[src/rtl/mem_port_arbiter_if.sv]
// rtl/mem_port_arbiter_if.sv - fetch/data requester and memory signals of the port arbiter
interface mem_port_arbiter_if #(
   parameter int AW = 32,
   parameter int DW = 32
);
   logic          i_req;
   logic [AW-1:0] i_addr;
   logic          i_ready;
   logic [DW-1:0] i_rdata;

   logic          d_req;
   logic          d_we;
   logic [AW-1:0] d_addr;
   logic [DW-1:0] d_wdata;
   logic          d_ready;
   logic [DW-1:0] d_rdata;

   logic          mem_en;
   logic          mem_we;
   logic [AW-1:0] mem_addr;
   logic [DW-1:0] mem_wdata;
   logic [DW-1:0] mem_rdata;

   logic          stall_i;
   logic          stall_d;
   logic          busy;

   // arbiter side
   modport slave (
      input  i_req, i_addr,
      output i_ready, i_rdata,
      input  d_req, d_we, d_addr, d_wdata,
      output d_ready, d_rdata,
      output mem_en, mem_we, mem_addr, mem_wdata,
      input  mem_rdata,
      output stall_i, stall_d, busy
   );

   // pipeline/memory side
   modport master (
      output i_req, i_addr,
      input  i_ready, i_rdata,
      output d_req, d_we, d_addr, d_wdata,
      input  d_ready, d_rdata,
      input  mem_en, mem_we, mem_addr, mem_wdata,
      output mem_rdata,
      input  stall_i, stall_d, busy
   );
endinterface

[src/rtl/mem_port_arbiter.sv]
// rtl/mem_port_arbiter.sv - shares one single-ported synchronous memory between fetch and load/store
module mem_port_arbiter #(
   parameter int MEM_LATENCY = 2,
   parameter int AW          = 32,
   parameter int DW          = 32
) (
   input  logic              clk,
   input  logic              reset,
   mem_port_arbiter_if.slave bus
);

   localparam int CW = $clog2(MEM_LATENCY + 1);
   localparam logic [CW-1:0] CNT_INIT = CW'(MEM_LATENCY);

   localparam logic [0:0] S_IDLE   = 1'b0;
   localparam logic [0:0] S_ACCESS = 1'b1;

   localparam logic OWN_I = 1'b0;
   localparam logic OWN_D = 1'b1;

   logic [0:0]    state_q, state_d;
   logic          owner_q, owner_d;
   logic          last_grant_q, last_grant_d;
   logic          we_q, we_d;
   logic [CW-1:0] cnt_q, cnt_d;
   logic          mem_en_q, mem_en_d;
   logic          mem_we_q, mem_we_d;
   logic [AW-1:0] mem_addr_q, mem_addr_d;
   logic [DW-1:0] mem_wdata_q, mem_wdata_d;
   logic          i_ready_q, i_ready_d;
   logic          d_ready_q, d_ready_d;
   logic [DW-1:0] i_rdata_q, i_rdata_d;
   logic [DW-1:0] d_rdata_q, d_rdata_d;

   logic grant_d_side;
   logic access_done;

   // on a conflict D wins unless it won last time, so neither side starves
   assign grant_d_side = bus.d_req && (!bus.i_req || (last_grant_q != OWN_D));

   // stores need no read latency and finish after the strobe cycle
   assign access_done = we_q || (cnt_q == '0);

   always_comb begin
      state_d      = state_q;
      owner_d      = owner_q;
      last_grant_d = last_grant_q;
      we_d         = we_q;
      cnt_d        = cnt_q;
      mem_en_d     = 1'b0;
      mem_we_d     = 1'b0;
      mem_addr_d   = mem_addr_q;
      mem_wdata_d  = mem_wdata_q;
      i_ready_d    = 1'b0;
      d_ready_d    = 1'b0;
      i_rdata_d    = i_rdata_q;
      d_rdata_d    = d_rdata_q;

      case (state_q)
         S_IDLE: begin
            if (grant_d_side) begin
               state_d      = S_ACCESS;
               owner_d      = OWN_D;
               last_grant_d = OWN_D;
               we_d         = bus.d_we;
               cnt_d        = CNT_INIT;
               mem_en_d     = 1'b1;
               mem_we_d     = bus.d_we;
               mem_addr_d   = bus.d_addr;
               mem_wdata_d  = bus.d_wdata;
            end else if (bus.i_req) begin
               state_d      = S_ACCESS;
               owner_d      = OWN_I;
               last_grant_d = OWN_I;
               we_d         = 1'b0;
               cnt_d        = CNT_INIT;
               mem_en_d     = 1'b1;
               mem_addr_d   = bus.i_addr;
            end
         end

         S_ACCESS: begin
            if (access_done) begin
               state_d = S_IDLE;
               cnt_d   = '0;
               if (owner_q == OWN_D) begin
                  d_ready_d = 1'b1;
                  if (!we_q) begin
                     d_rdata_d = bus.mem_rdata;
                  end
               end else begin
                  i_ready_d = 1'b1;
                  i_rdata_d = bus.mem_rdata;
               end
            end else begin
               cnt_d = cnt_q - CW'(1);
            end
         end

         default: begin
            state_d = S_IDLE;
            cnt_d   = '0;
         end
      endcase
   end

   always_ff @(posedge clk or negedge reset) begin
      if (!reset) begin
         state_q      <= S_IDLE;
         owner_q      <= OWN_I;
         last_grant_q <= OWN_I;
         we_q         <= 1'b0;
         cnt_q        <= '0;
         mem_en_q     <= 1'b0;
         mem_we_q     <= 1'b0;
         mem_addr_q   <= '0;
         mem_wdata_q  <= '0;
         i_ready_q    <= 1'b0;
         d_ready_q    <= 1'b0;
         i_rdata_q    <= '0;
         d_rdata_q    <= '0;
      end else begin
         state_q      <= state_d;
         owner_q      <= owner_d;
         last_grant_q <= last_grant_d;
         we_q         <= we_d;
         cnt_q        <= cnt_d;
         mem_en_q     <= mem_en_d;
         mem_we_q     <= mem_we_d;
         mem_addr_q   <= mem_addr_d;
         mem_wdata_q  <= mem_wdata_d;
         i_ready_q    <= i_ready_d;
         d_ready_q    <= d_ready_d;
         i_rdata_q    <= i_rdata_d;
         d_rdata_q    <= d_rdata_d;
      end
   end

   assign bus.mem_en    = mem_en_q;
   assign bus.mem_we    = mem_we_q;
   assign bus.mem_addr  = mem_addr_q;
   assign bus.mem_wdata = mem_wdata_q;
   assign bus.i_ready   = i_ready_q;
   assign bus.i_rdata   = i_rdata_q;
   assign bus.d_ready   = d_ready_q;
   assign bus.d_rdata   = d_rdata_q;
   assign bus.stall_i   = bus.i_req & ~i_ready_q;
   assign bus.stall_d   = bus.d_req & ~d_ready_q;
   assign bus.busy      = (state_q != S_IDLE);

endmodule

[src/flat_wrapper.sv]
// flat-port wrapper written by rule: the top's interface ports become plain ports
module mem_port_arbiter_flat 
#(
   parameter int MEM_LATENCY = 2,
   parameter int AW          = 32,
   parameter int DW          = 32
)
  (clk, reset, bus_i_req, bus_i_addr, bus_i_ready, bus_i_rdata, bus_d_req, bus_d_we, bus_d_addr, bus_d_wdata, bus_d_ready, bus_d_rdata, bus_mem_en, bus_mem_we, bus_mem_addr, bus_mem_wdata, bus_mem_rdata, bus_stall_i, bus_stall_d, bus_busy);
  mem_port_arbiter_if #(.AW(AW), .DW(DW)) bus_i ();
  input  logic clk;
  input  logic reset;
  input wire logic [$bits(bus_i.i_req)-1:0] bus_i_req;
  input wire logic [$bits(bus_i.i_addr)-1:0] bus_i_addr;
  output wire logic [$bits(bus_i.i_ready)-1:0] bus_i_ready;
  output wire logic [$bits(bus_i.i_rdata)-1:0] bus_i_rdata;
  input wire logic [$bits(bus_i.d_req)-1:0] bus_d_req;
  input wire logic [$bits(bus_i.d_we)-1:0] bus_d_we;
  input wire logic [$bits(bus_i.d_addr)-1:0] bus_d_addr;
  input wire logic [$bits(bus_i.d_wdata)-1:0] bus_d_wdata;
  output wire logic [$bits(bus_i.d_ready)-1:0] bus_d_ready;
  output wire logic [$bits(bus_i.d_rdata)-1:0] bus_d_rdata;
  output wire logic [$bits(bus_i.mem_en)-1:0] bus_mem_en;
  output wire logic [$bits(bus_i.mem_we)-1:0] bus_mem_we;
  output wire logic [$bits(bus_i.mem_addr)-1:0] bus_mem_addr;
  output wire logic [$bits(bus_i.mem_wdata)-1:0] bus_mem_wdata;
  input wire logic [$bits(bus_i.mem_rdata)-1:0] bus_mem_rdata;
  output wire logic [$bits(bus_i.stall_i)-1:0] bus_stall_i;
  output wire logic [$bits(bus_i.stall_d)-1:0] bus_stall_d;
  output wire logic [$bits(bus_i.busy)-1:0] bus_busy;
  assign bus_i.i_req = bus_i_req;
  assign bus_i.i_addr = bus_i_addr;
  assign bus_i_ready = bus_i.i_ready;
  assign bus_i_rdata = bus_i.i_rdata;
  assign bus_i.d_req = bus_d_req;
  assign bus_i.d_we = bus_d_we;
  assign bus_i.d_addr = bus_d_addr;
  assign bus_i.d_wdata = bus_d_wdata;
  assign bus_d_ready = bus_i.d_ready;
  assign bus_d_rdata = bus_i.d_rdata;
  assign bus_mem_en = bus_i.mem_en;
  assign bus_mem_we = bus_i.mem_we;
  assign bus_mem_addr = bus_i.mem_addr;
  assign bus_mem_wdata = bus_i.mem_wdata;
  assign bus_i.mem_rdata = bus_mem_rdata;
  assign bus_stall_i = bus_i.stall_i;
  assign bus_stall_d = bus_i.stall_d;
  assign bus_busy = bus_i.busy;
  mem_port_arbiter #(.MEM_LATENCY(MEM_LATENCY), .AW(AW), .DW(DW)) u_core (.clk(clk), .reset(reset), .bus(bus_i));
endmodule
[config.mk]
export PLATFORM = ihp-sg13g2
export DESIGN_NAME = mem_port_arbiter_flat
export DESIGN_NICKNAME = d
export VERILOG_FILES = /design/src/rtl/mem_port_arbiter_if.sv /design/src/rtl/mem_port_arbiter.sv /design/src/flat_wrapper.sv
export SDC_FILE = /design/constraint.sdc
export NUM_CORES = 1
export LEC_CHECK = 0
export BUFFER_PORTS_ARGS = -buffer_cell sg13g2_buf_4
export CAP_MARGIN = 20
export CORE_MARGIN = 20
export CORE_UTILIZATION = 43
export DETAILED_ROUTE_END_ITERATION = 10
export PLACE_DENSITY = 0.72
export SYNTH_ARGS = -nofsm -noshare
export SYNTH_HDL_FRONTEND = slang
export SYNTH_SLANG_ARGS = --single-unit
[constraint.sdc]
create_clock -name clk -period 1.4 [get_ports clk]
set_clock_uncertainty 0.2 [all_clocks]
set_input_delay 0.14 -clock clk [delete_from_list [all_inputs] [get_ports clk]]
set_output_delay 0.14 -clock clk [all_outputs]
set_load 0.005 [all_outputs]
* Word level (Yosys, flattened, before mapping)
Index checks and enable logic that the tools add are counted.
** Operators by class
- Shift-type cells :: 0
- Div/mod/pow operators :: 0
- $add $sub $neg :: 1
- Muxes and demuxes :: 22
- Reductions and logical operators :: 10
- Bitwise operators :: 7
- Magnitude comparators :: 0
- $mul :: 0
- Equal/unequal tests :: 1
** Operator list (number)
- 32-bit two-way mux :: 2
- 1-bit two-way mux :: 15
- 2-bit two-way mux :: 3
- 1-bit inverter :: 5
- 2-bit case mux with 2 select lines :: 1
- 2-bit AND reduction :: 2
- 4-bit AND reduction :: 1
- 3-bit by 2-bit inequality test with 1-bit output (second input constant) :: 1
- 3-bit AND reduction :: 1
- 1-bit bitwise AND :: 2
- 2-bit logical NOT :: 1
- 1-bit logical OR :: 2
- 1-bit case mux with 2 select lines :: 1
- 2-bit nonzero test :: 1
- 2-bit by 1-bit subtractor with 2-bit output (second input constant) :: 1
- 1-bit logical AND :: 1
- 1-bit logical NOT :: 1
** Word-level totals
- Output and inout port bits :: 135
- Logic and storage cells :: 53
- RAM bits :: 0
- Bits in latches :: 0
- Memories kept :: 0
- Input port bits :: 133
- Register bits :: 137
- ROM bits :: 0

* Depth between registers and ports, before layout
Gate-level depths: netlist (run 1).
- Word-level depth :: 5
- Mapped depth :: 6
- Gate-level depth less buffers :: 4

* Least setup slack after synthesis (run 1)
OpenSTA, ideal clock, no wires.
- Path kind :: flip-flop to flip-flop
- Start point :: reg u_core.state_q, in the netlist u_core.bus.busy
- End point :: reg u_core.d_rdata_q[0], in the netlist u_core.bus.d_rdata[0]
- Path buffers :: 3
- Setup slack :: 289 ps
- Period minus slack after synthesis :: 1111 ps
- Data arrival time :: 793 ps
- Cell stages (with the launch flop) :: 7
- Required time :: 1082 ps
- Setup time :: 118 ps
- Cells stage by stage :: dfrbpq_1 -> buf_8 -> nand2_2 -> or4_1 -> buf_8 -> buf_16 -> mux2_1
** Between the ends
- Longest elaborated chain between the ends :: 1
** RTL lines
- start, declared :: RTL line mem_port_arbiter.sv:21 : logic [0:0] state_q, state_d;
- start signal, assigned :: RTL line mem_port_arbiter.sv:123 : state_q <= state_d;
- 4-bit AND reduction (no line)
- end signal, assigned :: RTL line mem_port_arbiter.sv:135 : d_rdata_q <= d_rdata_d;
- end, declared :: RTL line mem_port_arbiter.sv:33 : logic [DW-1:0] d_rdata_q, d_rdata_d;
No other way between the ends.
A chain may end at the register's enable or synchronous reset.

* Worst setup path in the final report (run 1)
- Start point :: in bus_i_req
- End point :: reg u_core.mem_wdata_q[8], in the netlist u_core.bus.mem_wdata[8]
** Between the ends
- Longest elaborated chain between the ends :: 4
** RTL lines
- start, declared :: RTL line flat_wrapper.sv:12 : input wire logic [$bits(bus_i.i_req)-1:0] bus_i_req;
- 1-bit logical NOT :: RTL line mem_port_arbiter.sv:39 : assign grant_d_side = bus.d_req && (!bus.i_req || (last_grant_q != OWN_D));
- 1-bit logical OR :: RTL line mem_port_arbiter.sv:39
- 1-bit logical AND :: RTL line mem_port_arbiter.sv:39
- 2-bit AND reduction (no line)
- end signal, assigned :: RTL line mem_port_arbiter.sv:131 : mem_wdata_q <= mem_wdata_d;
- end, declared :: RTL line mem_port_arbiter.sv:29 : logic [DW-1:0] mem_wdata_q, mem_wdata_d;
No other way between the ends.

==> metrics.md, run 1 <==
| Metric | Value |
|---|---|
| Run status | finished, violations left |
| Failing checks | max-fanout violations |
| CTS tree | done |
| Leak pwr | 610 nW |
| Worst setup EP type | register |
| Reg2reg setup slack | 0.06 ns |
| First-pass GRT wire length | 48600 um |
| Wire per inst | 34.0 um |
| Final Cycle Share | 0.964 |
| Die ar. | 0.0398 sq mm |
| Residual DRC count | 0 |
| Detailed Routing Iterations Pass 1 | 4 |
| Worst skew pair latency | 0.37 ns |
| Post-synthesis cell type count | 22 |
| Syn_area_per_cell | 23.4 sq um |
| Maxcap violations | 0 |
| Number of global-route vias before repair | 6197 |
| Minimum clock period | 1.35 ns |
| IO Port Bufs | 267 |
| Hold endpoint | u_core.owner_q$_DFFE_PN0P_ |
| Slowest cell on crit path | dlygate4sd3_1 |
| CP top delay family | buffers and inverters |
| Total grt overflow | 0 |
| Max clock buf depth | 3 |
| Crit path cell chain | dlygate4sd3_1 -> buf_4 -> nand2_1 -> nand3_1 -> buf_4 -> mux2_1 -> dlygate4sd3_1 |
| Hold WC Path Type | primary input to register |
| Clock slew at reported path FFs | 0.03 ns |
| Hold slack | 0.0320 ns |
| Pin count of the biggest net entering global routing | 17 |
| IO Count | 268 |
| R2r startpoint | u_core.bus.busy$_DFF_PN0_ |
| Core area | 0.0246 sq mm |
| Metal4 Use GR | 0.0115 |
| Crit-path max FO | 6 |
| Final Max Tran Viols | 0 |
| Area after DPL | 0.0149 sq mm |
| Most common cell after layout, fill and taps aside | buf_4 |
| Max-fanout violation count | 1 |
| Sequential fraction of the synthesis area | 0.614 |
| Final wirelength | 33000 um |
| Reg2Reg Depth | 5 |
| Share of layout cells above drive strength 1 | 0.355 |
| Critical path arrival | 1.40 ns |
| Fmax | 0.741 GHz |
| Hold Path Depth | 5 |
| Starting DRT DRC Count | 360 |
| Total CTS buffers | 49 |
| CP Buf/Inv Count | 4 |
| Worst r2r dst | u_core.bus.mem_wdata[8]$_DFFE_PN0P_ |
| Largest stage delay, worst path | 0.37 ns |
| Inserted Diodes | 0 |
| CTS H-tree depth | 5 |
| Antenna violation net count after detailed routing | 0 |
| Unrepaired setup endpoints after global routing | no |
| Hpwl dp | 22600 um |
| Required @ worst endpoint | 1.45 ns |
| Starting Density | 0.444 |
| Nets | 1098 |
| TNS Setup | 0 ns |
| Mapped Cells | 467 |
| Most frequent cells in the layout | 272 x buf_4, 137 x dlygate4sd3_1, 135 x dfrbpq_1 |
| Metal3 global-route usage | 0.165 |
| Final core utilization | 0.758 |
| Worst vdd ir | 10.9 mV |
| Critical Path Source Type | primary input |
| Tapcell count | 0 |
| Root Driver | buf_8 |
| Rows | 41 |
| Hold Startpoint | bus_d_req |
| Tightest Pin Transition | 0.245 ns |
| CTS sink count | 137 |
| Worst slew margin relative to its limit | 0.902 |
| Setup-failing EPs final | 0 |
| Synthesized Nets | 600 |
| Vias per inst | 5.90 |
| Synthesized cell area | 0.0109 sq mm |
| GRT Overall Usage | 0.110 |
| Yosys reg bits | 137 |
| Design area | 0.0187 sq mm |
| PD cells | 1040 mW/mm^2 |
| Final hold viol count | 0 |
| Metal2 Use GR | 0.279 |
| GRT busiest layer | Metal2 |
| Area delta synth->final | 70.8% |
| Die width | 199 um |
| Crit Path Class | primary input to register |
| Ys Warns | 1 |
| Initial antenna violation count | 0 |
| Die height | 199 um |
| Gpl congestion | 0.610 |
| Via count | 5732 |
-- metal layers --
metal	share of wire	vias up	wire, um
Metal5	0	-	0
Metal4	0.049	2	1610
Metal3	0.42	216	14000
Metal2	0.53	2727	17400
Metal1	-	2787	-
-- kinds of logic (layout without fill, tap and decap cells) --
| logic type | count (synthesis) | in the layout | synth area share |
|---|---|---|---|
| AO/OA/AOI/OAI | 102 | 102 | 0.106 |
| AND/OR/NAND/NOR | 48 | 48 | 0.0399 |
| flip-flops | 137 | 137 | 0.614 |
| multiplexers | 97 | 97 | 0.161 |
| buffers and inverters | 83 | 588 | 0.0787 |
-- timing repair --
item | CTS | global route
hold endpoints to repair | 146 | 0
setup buffers | 0 | 0
hold buffers | 137 | 0
resized for setup | 0 | 3
setup endpoints to repair | 0 | 3
-- tightest hold or removal path, cell delays in order --
cell,delay (ns)
buf_4,0.08
nand3_1,0.06
buf_4,0.11
buf_1,0.12
o21ai_1,0.06
-- report_power, final --
part | switching, mW | internal [mW]
Sequential | 0.845 | 8.00
Clock | 1.43 | 3.40
Combinational | 2.11 | 3.67
-- metrics by stage --
step	total power, mW	cells	setup slack [ns]
final	19.5	972	0.0506
after global routing	20.3	972	0.0155
after CTS	19.4	972	0.00888
after detailed placement	14.2	777	0.117
after global placement	14.1	775	0.177
after floorplan	11.1	467	0.289
-- flip-flops by register name, summed over array words and instances (netlist names) --
| register | flops |
|---|---|
| u_core.bus.i_rdata | 32 |
| u_core.bus.busy | 1 |
| u_core.bus.mem_we | 1 |
| u_core.bus.mem_en | 1 |
| u_core.bus.d_ready | 1 |
| u_core.bus.d_rdata | 32 |
| u_core.owner_q | 1 |
| u_core.bus.mem_addr | 32 |
| u_core.bus.i_ready | 1 |
| u_core.cnt_q | 2 |
| u_core.bus.mem_wdata | 32 |
| u_core.we_q | 1 |
-- synthesized netlist by cell type (all sizes together) --
cell	n	area (sq um)
mux2	97	1760
nor2b	1	9.07
dfrbpq	137	6710
a22oi	32	347
or4	2	29.0
and2	33	299
nand2	4	32.7
nand3	1	9.07
inv	41	227
a21oi	2	18.1
o21ai	36	327
nand4	1	10.9
a221oi	32	464
buf	42	633
nor2	5	36.3
or2	1	9.07
-- worst max-delay path by stage --
stage | from | to | slack [ns] | cells after the start
floorplan | u_core.bus.busy$_DFF_PN0_ | u_core.bus.d_rdata[0]$_DFFE_PN0P_ | 0.29 | 6
finish | bus_i_req | u_core.bus.mem_wdata[8]$_DFFE_PN0P_ | 0.05 | 7
global route | bus_i_req | bus_stall_i | 0.02 | 6
global placement | u_core.bus.busy$_DFF_PN0_ | u_core.bus.mem_addr[17]$_DFFE_PN0P_ | 0.18 | 5
detailed placement | u_core.bus.busy$_DFF_PN0_ | u_core.bus.mem_addr[18]$_DFFE_PN0P_ | 0.12 | 5
CTS | bus_i_req | bus_stall_i | 0.009 | 6
-- final cells by class --
cell class	count	area, sq um
clock inverter	9	49.0
multi-input combinational	247	3350
inverter	41	229
sequential	137	6720
fill	878	5960
clock buffer	49	1500
timing repair buffer	489	6810
Power figures use the tool's default switching activity.
==> inputs of run 2 (changes only) <==
--- a/config.mk
+++ b/config.mk
@@ -5,12 +5,12 @@
 export SDC_FILE = /design/constraint.sdc
 export NUM_CORES = 1
 export LEC_CHECK = 0
-export BUFFER_PORTS_ARGS = -buffer_cell sg13g2_buf_4
 export CAP_MARGIN = 20
 export CORE_MARGIN = 20
 export CORE_UTILIZATION = 43
 export DETAILED_ROUTE_END_ITERATION = 10
-export PLACE_DENSITY = 0.72
+export DONT_BUFFER_PORTS = 1
+export PLACE_DENSITY = 0.59
 export SYNTH_ARGS = -nofsm -noshare
 export SYNTH_HDL_FRONTEND = slang
 export SYNTH_SLANG_ARGS = --single-unit
==> run 2 against run 1 <==
Net effect: the run ends with negative hold slack, max-fanout violations unresolved; design area down 18%; global-route usage decreased by 2.5 points; total power is 12% lower; final cell count fell by 26%; worst hold slack worse by 0.34 ns; clock power is essentially flat; register-to-register slack is essentially flat; sequential power rose by 3.2%; maximum frequency increased by 0.55%; critical path type is now register to register; largest cell class is now flip-flops and latches.
==> metrics.md, run 2 (synthesis gave the netlist of run 1 again) <==
| Metric | Value |
|---|---|
| GRT Overall Usage | 0.0849 |
| Run status | finished, violations left |
| Starting Density | 0.444 |
| Share of layout cells above drive strength 1 | 0.102 |
| Tightest Pin Transition | 0.280 ns |
| Crit path from | u_core.owner_q$_DFFE_PN0P_ |
| Initial antenna violation count | 0 |
| NetSw | 3.77 mW |
| Die width | 199 um |
| Critical path arrival | 1.36 ns |
| Leak pwr | 761 nW |
| Final Cycle Share | 0.959 |
| Metal2 Use GR | 0.210 |
| Final hold viol count | 138 |
| GRT busiest layer | Metal2 |
| Final wirelength | 28400 um |
| Max clock buf depth | 3 |
| Total CTS buffers | 49 |
| PD cells | 1120 mW/mm^2 |
| Starting DRT DRC Count | 362 |
| Rows | 41 |
| Worst skew pair latency | 0.36 ns |
| Hpwl dp | 18500 um |
| Via count | 4802 |
| Worst slew margin relative to its limit | 0.888 |
| Gpl congestion | 0.610 |
| Maxcap violations | 0 |
| Area delta synth->final | 39.8% |
| Reg power frac | 0.533 |
| Crit-path max FO | 5 |
| Critical Path Source Type | register |
| Metal3 global-route usage | 0.135 |
| CTS H-tree depth | 5 |
| Die height | 199 um |
| Wire per inst | 39.5 um |
| Hold WC Path Type | primary input to asynchronous set/reset pin |
| Root Driver | buf_8 |
| CTS sink count | 137 |
| Dpl ws | 0.0688 ns |
| Cell internal pwr | 13.3 mW |
| Switching Fraction | 0.220 |
| R2r startpoint | u_core.owner_q$_DFFE_PN0P_ |
| Final Max Tran Viols | 0 |
| First-pass GRT wire length | 37300 um |
| Pin count of the biggest net entering global routing | 138 |
| IO Port Bufs | 0 |
| Fmax | 0.745 GHz |
| Antenna violation net count after detailed routing | 0 |
| Vias per inst | 6.69 |
| Clk network pwr share | 0.281 |
| Worst vdd ir | 9.49 mV |
| Number of global-route vias before repair | 4667 |
| Setup-failing EPs final | 0 |
| Most common cell after layout, fill and taps aside | dlygate4sd3_1 |
| Crit Path Class | register to register |
| Required @ worst endpoint | 1.42 ns |
| CTS tree | done |
| Nets | 844 |
| Final WS setup | 0.0580 ns |
| Comb pwr share | 0.186 |
| Clock slew at reported path FFs | 0.02 ns |
| Residual DRC count | 0 |
| Metal4 Use GR | 0.00360 |
| Tapcell count | 0 |
| Total grt overflow | 0 |
| Max-fanout violation count | 1 |
| Most frequent cells in the layout | 179 x dlygate4sd3_1, 136 x dfrbpq_1, 97 x mux2_1 |
| Non-Filler Instances | 718 |
| Worst setup EP type | register |
| Detailed Routing Iterations Pass 1 | 4 |
| Core area | 0.0246 sq mm |
| Placed Instances | 480 |
| Failing checks | negative hold slack, max-fanout violations |
| IO Count | 268 |
| Die ar. | 0.0398 sq mm |
| Hold slack | -0.309 ns |
| Inserted Diodes | 0 |
| Minimum clock period | 1.34 ns |
run 2: cell types whose count changed in the layout (fill, tap and decap cells not counted), sizes merged:
cell / change
buf: -296
dlygate4sd3: +42
run 2: power by group through the flow:
stage               Clock [mW]  Combinational (mW)  Sequential (mW)
global route              5.06                3.46             9.35
detailed placement           0                2.71             9.20
finish                    4.80                3.18             9.12
CTS                       4.86                2.96             9.20
global placement             0                2.61             9.23
floorplan                    0                2.55             8.59
run 2: worst max-delay path, stage by stage (launching register included):
cell and delay, ns:
dfrbpq_2 0.21, and2_2 0.13, buf_2 0.10, o21ai_1 0.07, dlygate4sd3_1 0.40, a22oi_1 0.10
run 2: area by class of cell:
type / instances / area [sq um]
Inverter: 41 / 227
Multi-Input combinational cell: 247 / 3350
Clock buffer: 49 / 1500
Timing Repair Buffer: 235 / 3420
Sequential cell: 137 / 6710
Clock inverter: 9 / 49.0
Fill cell: 1071 / 9350
run 2: worst paths after layout:
path	depth (start not counted)	slack [ns]	endpoint
min in group clk	4	-0.01	u_core.bus.mem_addr[10]$_DFFE_PN0P_
max	5	0.06	u_core.bus.mem_addr[22]$_DFFE_PN0P_
max reg2reg	5	0.06	u_core.bus.mem_addr[22]$_DFFE_PN0P_
min	0	-0.31	u_core.bus.mem_addr[15]$_DFFE_PN0P_
max in group asynchronous	0	1.18	u_core.bus.i_rdata[27]$_DFFE_PN0P_
min reg2reg	2	0.12	u_core.bus.mem_addr[5]$_DFFE_PN0P_
run 2: per-stage QoR:
stage	instance area (sq um)	util	TNS (ns)	total power, mW
2_1_floorplan	10900	-	0	11.1
3_3_place_gp	10800	0.438	0	11.8
3_5_place_dp	10800	0.438	0	11.9
6_report	15300	0.620	0	17.1
4_1_cts	14100	0.572	0	17.0
5_1_grt	15300	0.620	-0.000415	17.9
run 2: metal layers:
layer   routed length [um]  vias to the layer above  part of all wire
Metal1                   -                     2279                 -
Metal2               14500                     2306              0.51
Metal3               12300                      217              0.43
Metal4                1580                        0             0.056
Metal5                   0                        -                 0
run 2: what timing repair did:
| item | in CTS | in global routing |
|---|---|---|
| setup buffers | 0 | 1 |
| endpoints found under the setup margin | 0 | 8 |
| hold buffers | 108 | 71 |
| resized for setup | 0 | 5 |
| hold endpoints to repair | 270 | 174 |
==> inputs of run 3 (changes only) <==
--- a/config.mk
+++ b/config.mk
@@ -6,6 +6,7 @@
 export NUM_CORES = 1
 export LEC_CHECK = 0
 export CAP_MARGIN = 20
+export CORE_ASPECT_RATIO = 1.2
 export CORE_MARGIN = 20
 export CORE_UTILIZATION = 43
 export DETAILED_ROUTE_END_ITERATION = 10
==> run 3 against run 2 <==
Net effect: the flow still finishes with violations (negative hold slack, max-fanout violations); via count is 0.44% higher; global-route usage is 0.12 points higher; largest cell class unchanged; clock power hardly changed.
==> metrics.md, run 3 (synthesis gave the netlist of run 1 again) <==
| Metric | Value |
|---|---|
| Minimum clock period | 1.34 ns |
| Final Cycle Share | 0.955 |
| Clk network pwr share | 0.282 |
| Setup-failing EPs final | 0 |
| Reg2reg setup slack | 0.06 ns |
| Die ar. | 0.0398 sq mm |
| Worst vdd ir | 8.15 mV |
| Dpl ws | 0.107 ns |
| Initial antenna violation count | 0 |
| Switching Fraction | 0.220 |
| Final Max Tran Viols | 0 |
| NetSw | 3.77 mW |
| Clock slew at reported path FFs | 0.03 ns |
| Cell internal pwr | 13.3 mW |
| Unrepaired setup endpoints after global routing | no |
| Share of layout cells above drive strength 1 | 0.0967 |
| Critical Path Source Type | register |
| Die width | 186 um |
| Maxcap violations | 0 |
| Detailed Routing Iterations Pass 1 | 4 |
| Metal3 WL | 12300 um |
| Worst skew pair latency | 0.36 ns |
| Pin count of the biggest net entering global routing | 138 |
| First-pass GRT wire length | 37300 um |
| Tightest Pin Transition | 0.244 ns |
| Worst slew margin relative to its limit | 0.903 |
| Hold WC Path Type | primary input to asynchronous set/reset pin |
| IO Port Bufs | 0 |
| Critical path arrival | 1.37 ns |
| Worst setup EP type | register |
| Fmax | 0.748 GHz |
| Tapcell count | 0 |
| Inserted Diodes | 0 |
| R2r startpoint | u_core.owner_q$_DFFE_PN0P_ |
| Gpl congestion | 0.617 |
| Most frequent cells in the layout | 169 x dlygate4sd3_1, 137 x dfrbpq_1, 97 x mux2_1 |
| Residual DRC count | 0 |
| PD cells | 1130 mW/mm^2 |
| Metal2 wire length | 13900 um |
| CTS sink count | 137 |
| Core area | 0.0247 sq mm |
| Fillers | 1078 |
| Number of global-route vias before repair | 4560 |
| Area delta synth->final | 38.0% |
| Final WS setup | 0.0632 ns |
| Failing checks | negative hold slack, max-fanout violations |
| Total grt overflow | 0 |
| Max clock buf depth | 3 |
| IO Count | 268 |
| Total CTS buffers | 49 |
| Wire per inst | 40.2 um |
| Starting Density | 0.443 |
| Final hold viol count | 140 |
| GRT Overall Usage | 0.0861 |
| Hold slack | -0.319 ns |
| Worst r2r dst | u_core.bus.mem_addr[21]$_DFFE_PN0P_ |
| Rows | 45 |
| Antenna violation net count after detailed routing | 0 |
| TNS Setup | 0 ns |
| Comb pwr share | 0.185 |
| Most common cell after layout, fill and taps aside | dlygate4sd3_1 |
| Starting DRT DRC Count | 486 |
| Final wirelength | 28200 um |
| Leak pwr | 774 nW |
| Max layer used | Metal4 |
| Reg2Reg Depth | 4 |
| Nets | 829 |
| Required @ worst endpoint | 1.44 ns |
| Reg power frac | 0.534 |
| Run status | finished, violations left |
| CTS H-tree depth | 5 |
| Die height | 215 um |
| Crit-path max FO | 8 |
| Detailed-routed wire length on Metal4 | 2070 um |
| Vias per inst | 6.86 |
| Root Driver | buf_8 |
| Via count | 4823 |
| CTS tree | done |
| Hpwl dp | 18300 um |
| Max-fanout violation count | 1 |
| Crit Path Class | register to register |
==> run 3: changes by cell type in the layout (fill, tap and decap cells not counted), sizes merged <==
cell,previous run,this run
buf,105,100
dlygate4sd3,179,169
==> run 3: layer usage <==
metal,vias to the layer above,GRT usage
Metal5,-,0
Metal4,0,0.00136
Metal3,254,0.136
Metal2,2320,0.216
Metal1,2249,-
==> run 3: how the worst max path moves through the flow <==
stage                          startpoint                              endpoint  slack (ns)  cells past startpoint
2_1_floorplan   u_core.bus.busy$_DFF_PN0_     u_core.bus.d_rdata[0]$_DFFE_PN0P_        0.29                      6
3_3_place_gp    u_core.bus.busy$_DFF_PN0_  u_core.bus.mem_wdata[11]$_DFFE_PN0P_        0.14                      6
3_5_place_dp    u_core.bus.busy$_DFF_PN0_  u_core.bus.mem_wdata[11]$_DFFE_PN0P_        0.11                      6
4_1_cts        u_core.owner_q$_DFFE_PN0P_    u_core.bus.mem_addr[2]$_DFFE_PN0P_        0.02                      4
5_1_grt        u_core.owner_q$_DFFE_PN0P_   u_core.bus.mem_addr[21]$_DFFE_PN0P_        0.01                      4
6_report       u_core.owner_q$_DFFE_PN0P_   u_core.bus.mem_addr[21]$_DFFE_PN0P_        0.06                      4
==> run 3: area by class of cell <==
type | count | area, sq um | area share
clock buffer | 49 | 1500 | 0.0998
clock inverter | 9 | 49.0 | 0.00325
inverter | 41 | 227 | 0.0150
multi-input combinational | 247 | 3350 | 0.223
sequential | 137 | 6710 | 0.445
timing repair buffer | 220 | 3230 | 0.214
==> run 3: power groups by stage <==
stage          sequential (mW)  combinational [mW]  clock (mW)
3_5_place_dp              9.18                2.72           0
3_3_place_gp              9.21                2.63           0
6_report                  9.11                3.15        4.81
5_1_grt                   9.34                3.44        5.08
4_1_cts                   9.17                2.98        4.85
2_1_floorplan             8.59                2.55           0
==> run 3: repair_timing <==
action / in CTS / in global routing
hold endpoints to repair: 272 / 174
setup buffers: 0 / 0
gates resized for setup: 0 / 2
hold buffers: 109 / 60
endpoints found under the setup margin: 0 / 3
==> run 3: per-stage QoR <==
stage	utilization	instances	hold WS (ns)	cell area, sq um	power (mW)
floorplan	-	467	0.0370	10900	11.1
global placement	0.436	476	0.0541	10800	11.8
detailed placement	0.436	476	0.0577	10800	11.9
CTS	0.571	643	-0.286	14100	17.0
global route	0.611	703	-0.299	15100	17.9
finish	0.611	703	-0.319	15100	17.1
==> run 3: worst max-delay path, stage by stage, from the launching register on <==
cell           delay (ns)
dfrbpq_1             0.22
and2_2               0.21
o21ai_1              0.09
dlygate4sd3_1        0.41
a22oi_1              0.08
